**config.mk**
```make
export PLATFORM = ihp-sg13g2
export DESIGN_NAME = micro_ent_sequencer
export DESIGN_NICKNAME = d
export VERILOG_FILES = /design/src/rtl/micro_ent_sequencer.sv
export SDC_FILE = /design/constraint.sdc
export NUM_CORES = 1
export LEC_CHECK = 0
export ABC_AREA = 1
export BUFFER_PORTS_ARGS = -buffer_cell sg13g2_buf_2
export CAP_MARGIN = 20
export CORE_MARGIN = 25
export CORE_UTILIZATION = 45
export CTS_CLUSTER_SIZE = 5
export DETAILED_ROUTE_END_ITERATION = 6
export PLACE_DENSITY_LB_ADDON = 0.2
export RECOVER_POWER = 50
export SYNTH_ARGS = -nofsm -noshare
export SYNTH_HDL_FRONTEND = slang
export SYNTH_SLANG_ARGS = --single-unit
```
**constraint.sdc**
```tcl
create_clock -name clk -period 2.08 [get_ports clk]
set_input_delay 0.416 -clock clk [delete_from_list [all_inputs] [get_ports clk]]
set_output_delay 0.416 -clock clk [all_outputs]
set_load 0.02 [all_outputs]
```
**src/rtl/micro_ent_sequencer.sv**
```systemverilog
// Timed command sequencer for the Micro_ent servo stage: one start request drives a dwell-timed command sequence.
// Latency: start/abort sampled at an edge are visible on command/busy/state_dbg after that same edge; done is registered too.
// Backpressure: none; start is ignored while busy (no queuing), and abort or reset returns to IDLE without a done pulse.
module micro_ent_sequencer #(
  parameter int unsigned DWELL_IN   = 25_000_000,
  parameter int unsigned DWELL_OUT  = 25_000_000,
  parameter int unsigned WIGGLE_LEN = 50_000_000,
  parameter int unsigned SETTLE_LEN = 25_000_000,
  parameter int unsigned CNT_W      = 32
) (
  input  logic       clk,
  input  logic       reset,
  input  logic       start,
  input  logic [1:0] seq_sel,
  input  logic       abort,
  output logic [1:0] command,
  output logic       busy,
  output logic       done,
  output logic [2:0] state_dbg
);

  typedef enum logic [2:0] {
    ST_IDLE   = 3'd0,
    ST_INT    = 3'd1,
    ST_EXT    = 3'd2,
    ST_WIG    = 3'd3,
    ST_SETTLE = 3'd4
  } state_t;

  localparam logic [1:0] SEL_DEPLOY  = 2'b00;
  localparam logic [1:0] SEL_RETRACT = 2'b01;
  localparam logic [1:0] SEL_FULL    = 2'b10;

  // Counter reload values: a state is held while the counter walks down to zero,
  // so loading length-1 gives exactly length cycles in the state.
  localparam logic [CNT_W-1:0] IN_LAST  = CNT_W'(DWELL_IN - 1);
  localparam logic [CNT_W-1:0] OUT_LAST = CNT_W'(DWELL_OUT - 1);
  localparam logic [CNT_W-1:0] WIG_LAST = CNT_W'(WIGGLE_LEN - 1);
  localparam logic [CNT_W-1:0] SET_LAST = CNT_W'(SETTLE_LEN - 1);
  localparam logic [CNT_W-1:0] CNT_ONE  = CNT_W'(1);

  state_t           state_q, state_d;
  logic [CNT_W-1:0] cnt_q, cnt_d;
  logic [1:0]       sel_q, sel_d;
  logic [1:0]       cmd_q, cmd_d;
  logic             busy_q, busy_d;
  logic             done_q, done_d;

  // Next-state, dwell counter and latched selection; outputs decoded from the next state
  // so they land on the same edge as the state itself.
  always_comb begin
    state_d = state_q;
    cnt_d   = cnt_q;
    sel_d   = sel_q;
    done_d  = 1'b0;
    cmd_d   = 2'b00;
    busy_d  = 1'b0;

    case (state_q)
      ST_IDLE: begin
        if (start && !abort) begin
          sel_d = seq_sel;
          case (seq_sel)
            SEL_DEPLOY, SEL_FULL: begin state_d = ST_INT; cnt_d = IN_LAST;  end
            SEL_RETRACT:          begin state_d = ST_EXT; cnt_d = OUT_LAST; end
            default:              begin state_d = ST_WIG; cnt_d = WIG_LAST; end
          endcase
        end
      end
      ST_INT: begin
        if (cnt_q == '0) begin
          if (sel_q == SEL_FULL) begin
            state_d = ST_EXT;
            cnt_d   = OUT_LAST;
          end else begin
            state_d = ST_SETTLE;
            cnt_d   = SET_LAST;
          end
        end else begin
          cnt_d = cnt_q - CNT_ONE;
        end
      end
      ST_EXT, ST_WIG: begin
        if (cnt_q == '0) begin
          state_d = ST_SETTLE;
          cnt_d   = SET_LAST;
        end else begin
          cnt_d = cnt_q - CNT_ONE;
        end
      end
      ST_SETTLE: begin
        if (cnt_q == '0) begin
          state_d = ST_IDLE;
          done_d  = 1'b1;
        end else begin
          cnt_d = cnt_q - CNT_ONE;
        end
      end
      default: begin
        state_d = ST_IDLE;
        cnt_d   = '0;
      end
    endcase

    // Abort overrides everything in an active sequence, suppressing done.
    if (abort && (state_q != ST_IDLE)) begin
      state_d = ST_IDLE;
      cnt_d   = '0;
      done_d  = 1'b0;
    end

    case (state_d)
      ST_INT:  cmd_d = 2'b01;
      ST_EXT:  cmd_d = 2'b10;
      ST_WIG:  cmd_d = 2'b11;
      default: cmd_d = 2'b00;
    endcase
    busy_d = (state_d != ST_IDLE);
  end

  // State and output registers with synchronous reset.
  always_ff @(posedge clk) begin
    if (reset) begin
      state_q <= ST_IDLE;
      cnt_q   <= '0;
      sel_q   <= 2'b00;
      cmd_q   <= 2'b00;
      busy_q  <= 1'b0;
      done_q  <= 1'b0;
    end else begin
      state_q <= state_d;
      cnt_q   <= cnt_d;
      sel_q   <= sel_d;
      cmd_q   <= cmd_d;
      busy_q  <= busy_d;
      done_q  <= done_d;
    end
  end

  assign command   = cmd_q;
  assign busy      = busy_q;
  assign done      = done_q;
  assign state_dbg = state_q;

endmodule

```
==> summary.txt, run 1 <==
Run status
  • Status: complete, but fails checks
  • Failing checks: setup timing

Worst setup path
  • Crit path kind: reg -> reg
  • CP Capture Type: register
  • Critical path peak fanout: 5
  • Signal arrival time at the worst endpoint: between 2000 and 2500 ps
  • Critical path launch point type: register
  • Required time worst endpoint: roughly 2200 ps

Global route
  • Pin count of the biggest net entering global routing: 9
  • Grt ovf: 0
  • First-pass GRT wire length: between 10,000 and 15,000 um
  • Gr usage total: 0.04855
  • Vias in the first global route: approximately 2,200
  • Initial antenna violation count: 0

Clocking
  • H-tree lvl count: 3
  • Worst skew pair latency: approximately 240 ps
  • CTS Buf Count: 9
  • Clk buf depth: 2
  • Root Driver: buf_4
  • CTS tree: done
  • Clock sinks: just over 40
  • Worst-path clk slew: roughly 50 ps

STA
  • Worst slew pin tran: ~300 ps
  • Setup TNS: -956.4 ps
  • Slew Viols, Final: 0
  • Max-fanout violation count: 0
  • Fin Clk Skew: 8.059 ps
  • Relative max-transition margin: 0.8823
  • Finish-stage setup viols: 23
  • Hold_ws: around 300 ps
  • Final hold violation count: 0
  • RSZ-0062 raised after global routing: true
  • Min Tclk post-route: 2150 ps
  • Fin worst setup slack: -70.01 ps
  • Final period util: 1.034
  • Fmax: around 0.47 GHz

Hold path
  • HP Class: reg -> reg

Die
  • Die area: 22,210 um^2
  • Core Area: slightly above 9000 um^2
  • Die width: between 100 and 150 um
  • # rows: 25
  • Initial Utilization: 0.4745
  • Tap cells: 0
  • I/O Pins: 13
  • Die Height: ~150 um

Detailed routing
  • # DRC: 0
  • 1st-iter DRT viols: between 100 and 150
  • DR vias: around 2,300
  • Post-DRT Antenna Nets: 0
  • Vias/cell: approximately 5.5
  • Drt pass-1 iters: 4
  • Avg WL per Cell: about 19 um
  • Total wire length: between 7000 and 8000 um

Yosys
  • Synthesized flop and latch total: 41
  • Yosys cell types: 28
  • Yosys top cell by area: dfrbpq_1
  • Gate Count Post-Synth: 322
  • Post-synth top area share: 0.4552
  • Synth warn: 1
  • Sequential-to-total area share from yosys stat: 0.4552
  • Average cell area after synthesis: between 10 and 15 um^2
  • Synth top area cells: dfrbpq_1 46%, nand2_1 8.1%, a21oi_1 7.0%
  • Synthesized cell area: between 4000 and 5000 um^2

Placement
  • Placer Congestion: between 0.4 and 0.5
  • DP Worst Slack: 7.206 ps
  • Dpl hpwl: approximately 5700 um
  • Buffers added on ports: 12

Final layout
  • ANT cells: 0
  • Area Overhead vs Synth: 20.89%
  • Final #Nets: roughly 420
  • # fillers: 520
  • Sequential cell area: 2012 um^2
  • Share of layout cells above drive strength 1: 0.1587
  • Final core occ: 0.5737
  • Multi-input logic area: approximately 2200 um^2

Power and ir drop
  • Power per cell area: 400.7 nW/um^2
  • Maximum vdd drop: approximately 3.2 mV
  • Static Leak: 268.1 nW

Job
  • Max cap viols: 0
## per-layer routing
layer | up-vias | track usage | wire, um
Metal5 | - | 0 | 21
Metal1 | 1216 | - | -
Metal3 | 62 | 0.08339 | 3699
Metal4 | 2 | 0.002506 | 308
Metal2 | 993 | 0.1115 | 3691
## cells in the mapped netlist
library cell and n:
nor2_2 2, nor2_1 42, nor3_2 5, xnor2_1 9, a22oi_1 2, a21oi_1 34, nor2b_2 3, nand2_1 49
buf_1 5, nand3b_1 1, or2_1 1, nor3_1 17, tiehi 1, nor4_1 1, dfrbpq_1 41, buf_8 2
a21o_1 2, nand2b_1 5, buf_2 1, nor2b_1 13, buf_4 1, nand2_2 5, and2_1 3, inv_1 38
o21ai_1 25, xor2_1 1, nand4_1 2, nand3_1 11
## stage by stage
stage	cell area, um^2	power, mW	cells
2_1_floorplan	4703	1.591	362
3_3_place_gp	4868	1.698	387
3_5_place_dp	4868	1.702	387
4_1_cts	5037	2.069	403
5_1_grt	5334	2.254	416
6_report	5334	2.138	416
## registers in the layout, summed over array words and instances, names as in the netlist
register,cells
cnt_q,32
state_dbg,3
command,2
sel_q,2
busy,1
done,1
## kinds of logic (layout without fill, tap and decap cells)
kind of cell	Yosys count	after routing	share of synthesized area
flops	41	41	0.4552
compound gates	63	63	0.1320
xor+xnor	10	10	0.03290
simple gates	160	160	0.3072
buf+inv	47	101	0.07114
other cells	1	41	0.001645
## layout by cell type, fill, tap and decap left out, types with 4 or more instances in the layout
master	instances
tiehi	41
nor2b_2	4
buf_1	32
buf_4	13
nor2_1	36
nor2b_1	12
buf_2	7
nand2_2	10
nor2_2	8
buf_8	4
a21oi_2	11
nor3_1	15
nor3_2	7
a21oi_1	23
nand3_1	11
o21ai_1	25
nand2_1	44
xnor2_1	9
inv_1	45
nand2b_1	5
dfrbpq_1	39
## critical path, stage by stage (launching register included)
cell and delay, ps:
dfrbpq_2 200, nor2_2 80, nand3_1 130, nor3_2 170
nand4_1 190, nor3_2 170, nand4_1 190, nor3_2 140
nand3_1 190, buf_1 120, nor3_2 80, nor2b_2 80
nand2_1 150, nor2_1 80, nor2_1 70
## path summary, 6_finish.rpt
check / startpoint / endpoint / slack, ps / cells after the start
max reg2reg: cnt_q[1]$_SDFFE_PP0P_ / cnt_q[17]$_SDFFE_PP0P_ / -70 / 14
max: cnt_q[1]$_SDFFE_PP0P_ / cnt_q[17]$_SDFFE_PP0P_ / -70 / 14
min: sel_q[1]$_SDFFE_PP0P_ / sel_q[1]$_SDFFE_PP0P_ / 300 / 2
min reg2reg: sel_q[1]$_SDFFE_PP0P_ / sel_q[1]$_SDFFE_PP0P_ / 300 / 2
## where the power goes
group	switching [mW]	internal, mW	total, mW
logic	0.321	0.220	0.541
clock network	0.194	0.169	0.363
registers	0.0460	1.19	1.23
total	0.561	1.58	2.14
## cell type report
type,instances,area share
sequential,41,0.3772
clock buffer,9,0.02449
tie,41,0.05578
clock inverter,7,0.007143
multi-input combinational,233,0.4126
timing repair buffer,47,0.08401
inverter,38,0.03878
## repair_timing
action	in CTS	in global routing
hold buffers	0	0
setup buffers	0	13
setup endpoints to repair	0	36
gates resized for setup	0	39
Power figures use the tool's default switching activity.
==> inputs of run 2 (changes only) <==
- CORE_ASPECT_RATIO: unset -> 0.5
- clock period: 2.08 -> 2.3 ns (I/O delays scaled with it)
==> run 2 against run 1 <==
  * The run now ends clean
  * Cell count is 0.48% lower
  * Clock power is 37% higher
  * Utilization is 2.3 points lower
  * Global-route usage is 0.083 points higher
  * Clock skew is 5.4 ps lower
  * First-iteration DRC count is 45% lower
  * Largest cell class unchanged
  * Largest power group unchanged
  * Highest routed layer unchanged
==> summary.txt, run 2 (synthesis results as in run 1) <==
Run status
  • Status: complete, no violations

Detailed routing
  • Avg WL per Cell: 18.94 um (+2.1%)
  • Total wire length: 7842 um (+1.6%)
  • 1st-iter DRT viols: 78 (-45%)
  • Drt pass-1 iters: 4 (unchanged)
  • Post-DRT Antenna Nets: 0 (unchanged)
  • Vias/cell: 5.179 (-5.2%)
  • DR vias: 2,144 (-5.7%)
  • # DRC: 0 (unchanged)

Global route
  • Routing usage on Metal3: 0.08303 (-0.0003554)
  • GRT Metal2 Usage: 0.1190 (+0.007456)
  • Pin count of the biggest net entering global routing: 9 (unchanged)
  • Vias in the first global route: 2,141 (-0.88%)
  • Metal4 global-route usage: 0 (-0.002506)
  • Grt ovf: 0 (unchanged)
  • GRT busiest layer: Metal2
  • Gr usage total: 0.04939 (+0.0008315)
  • First-pass GRT wire length: 12,870 um (+9.2%)
  • Initial antenna violation count: 0 (unchanged)

Worst setup path
  • Critical path launch point type: register
  • Slowest-stage cell, CP: dfrbpq_1
  • Crit path kind: reg -> reg
  • Required time worst endpoint: 2360 ps (+170 ps)
  • Signal arrival time at the worst endpoint: 2160 ps (-100 ps)
  • CP bufs+invs: 1 (unchanged)
  • Critical path peak fanout: 7 (+2)
  • CP Capture Type: register
  • Slowest stage delay, CP: 200 ps (about the same)
  • Delay-heaviest family, CP: simple AND/OR/NAND/NOR gates
  • CP cell instances: nor2_2 -> nand3_1 -> nor3_2 -> nand4_1 -> nor3_2 -> nand4_1 -> nor3_2 -> nand3_1 -> nor2_2 -> nand2_2 -> nand2_2 -> buf_1 -> nand2_2 -> nor2b_1 -> nor2b_2

Clocking
  • Clock sinks: 41 (unchanged)
  • Root Driver: buf_8
  • H-tree lvl count: 3 (unchanged)
  • CTS Buf Count: 9 (unchanged)
  • Worst skew pair latency: 170 ps (-70 ps)
  • CTS tree: done
  • Clk buf depth: 2 (unchanged)
  • Worst-path clk slew: 30 ps (-20 ps)

Power and ir drop
  • Static Leak: 280.1 nW (+4.5%)
  • Power per cell area: 395.1 nW/um^2 (-1.4%)
  • Maximum vdd drop: 3.629 mV (+12%)

STA
  • Min Tclk post-route: 2103 ps (-46.96 ps)
  • Finish-stage setup viols: 0 (-100%)
  • Fin Clk Skew: 2.663 ps (-5.395 ps)
  • Max-fanout violation count: 0 (unchanged)
  • Worst slew pin tran: 286.2 ps (-8.893 ps)
  • Hold_ws: 301.9 ps (+1.099 ps)
  • Slew Viols, Final: 0 (unchanged)
  • Relative max-transition margin: 0.8859 (+0.003546)
  • Final hold violation count: 0 (unchanged)
  • Fmax: 0.4755 GHz (+2.2%)
  • Final period util: 0.9144 (-0.1193)

Final layout
  • Most flops, register: cnt_q
  • Multi-input logic area: 2112 um^2 (-4.0%)
  • Area Overhead vs Synth: 18.22%
  • Most common cell after layout, fill and taps aside: nand2_1
  • ANT cells: 0 (unchanged)
  • Most frequent cells in the layout: 48 x nand2_1, 45 x inv_1, 42 x nor2_1, 41 x dfrbpq_1, 41 x tiehi
  • Final #Nets: 415 (-0.48%)
  • Sequential cell area: 2009 um^2 (-0.18%)
  • Final core occ: 0.5508 (-0.02289)
  • # fillers: 572 (+10%)
  • Max FFs per register: 32 (unchanged)
  • Share of layout cells above drive strength 1: 0.08937 (-0.06928)

Die
  • Initial Utilization: 0.4659 (-0.008636)
  • Die width: 190.0 um (+28%)
  • Die area: 22,810 um^2 (+2.7%)
  • I/O Pins: 13 (unchanged)
  • Tap cells: 0 (unchanged)
  • Die Height: 120.0 um (-19%)
  • # rows: 18 (-28%)
  • Core Area: 9471 um^2 (+1.9%)

Placement
  • Placer Congestion: 0.4565 (-6.9%)
  • Dpl hpwl: 6038 um (+6.8%)
  • Buffers added on ports: 12 (unchanged)

Hold path
  • HP Class: reg -> reg

Job
  • Max cap viols: 0 (unchanged)
[run 2: final timing paths]
path,startpoint,end,slack (ps),depth (start not counted)
setup reg to reg,cnt_q[0]$_SDFFE_PP0P_,cnt_q[30]$_SDFFE_PP0P_,200,15
setup / recovery,cnt_q[0]$_SDFFE_PP0P_,cnt_q[30]$_SDFFE_PP0P_,200,15
hold reg to reg,sel_q[1]$_SDFFE_PP0P_,sel_q[1]$_SDFFE_PP0P_,300,2
hold / removal,sel_q[1]$_SDFFE_PP0P_,sel_q[1]$_SDFFE_PP0P_,300,2
[run 2: timing repair]
item / 4_1_cts / 5_1_grt
gates resized for setup: 0 / 6
setup endpoints to repair: 0 / 29
hold buffers: 0 / 0
setup buffers: 0 / 14
[run 2: cell type report]
type                       instances  area share
timing repair buffer              45     0.06539
sequential                        41      0.3850
clock inverter                     7    0.007304
multi-input combinational        233      0.4049
inverter                          38     0.03965
tie                               41     0.05704
clock buffer                       9     0.04070
[run 2: power breakdown]
| part | total [mW] | internal [mW] | switching, mW |
|---|---|---|---|
| sequential | 1.12 | 1.08 | 0.0431 |
| combinational | 0.444 | 0.167 | 0.277 |
| clock | 0.497 | 0.297 | 0.200 |
[run 2: per-stage QoR]
stage	TNS, ps	setup WS (ps)	instances	power (mW)	instance area (um^2)
after floorplan	0	323.4	362	1.439	4703
after global placement	0	237.2	384	1.536	4844
after detailed placement	0	131.1	384	1.547	4844
after CTS	0	115.2	400	2.050	5095
after global routing	-6.974	-6.974	414	2.173	5216
final	0	196.9	414	2.061	5216
[run 2: per-layer routing]
| layer | share of wire | wire length [um] |
|---|---|---|
| Metal5 | 0.00051 | 4 |
| Metal4 | 0.011 | 84 |
| Metal3 | 0.45 | 3544 |
| Metal2 | 0.54 | 4209 |
[run 2: worst min-delay path, cell delays in order, from the launching register on]
cell	delay [ps]
dfrbpq_1	170
inv_1	40
a21oi_1	60
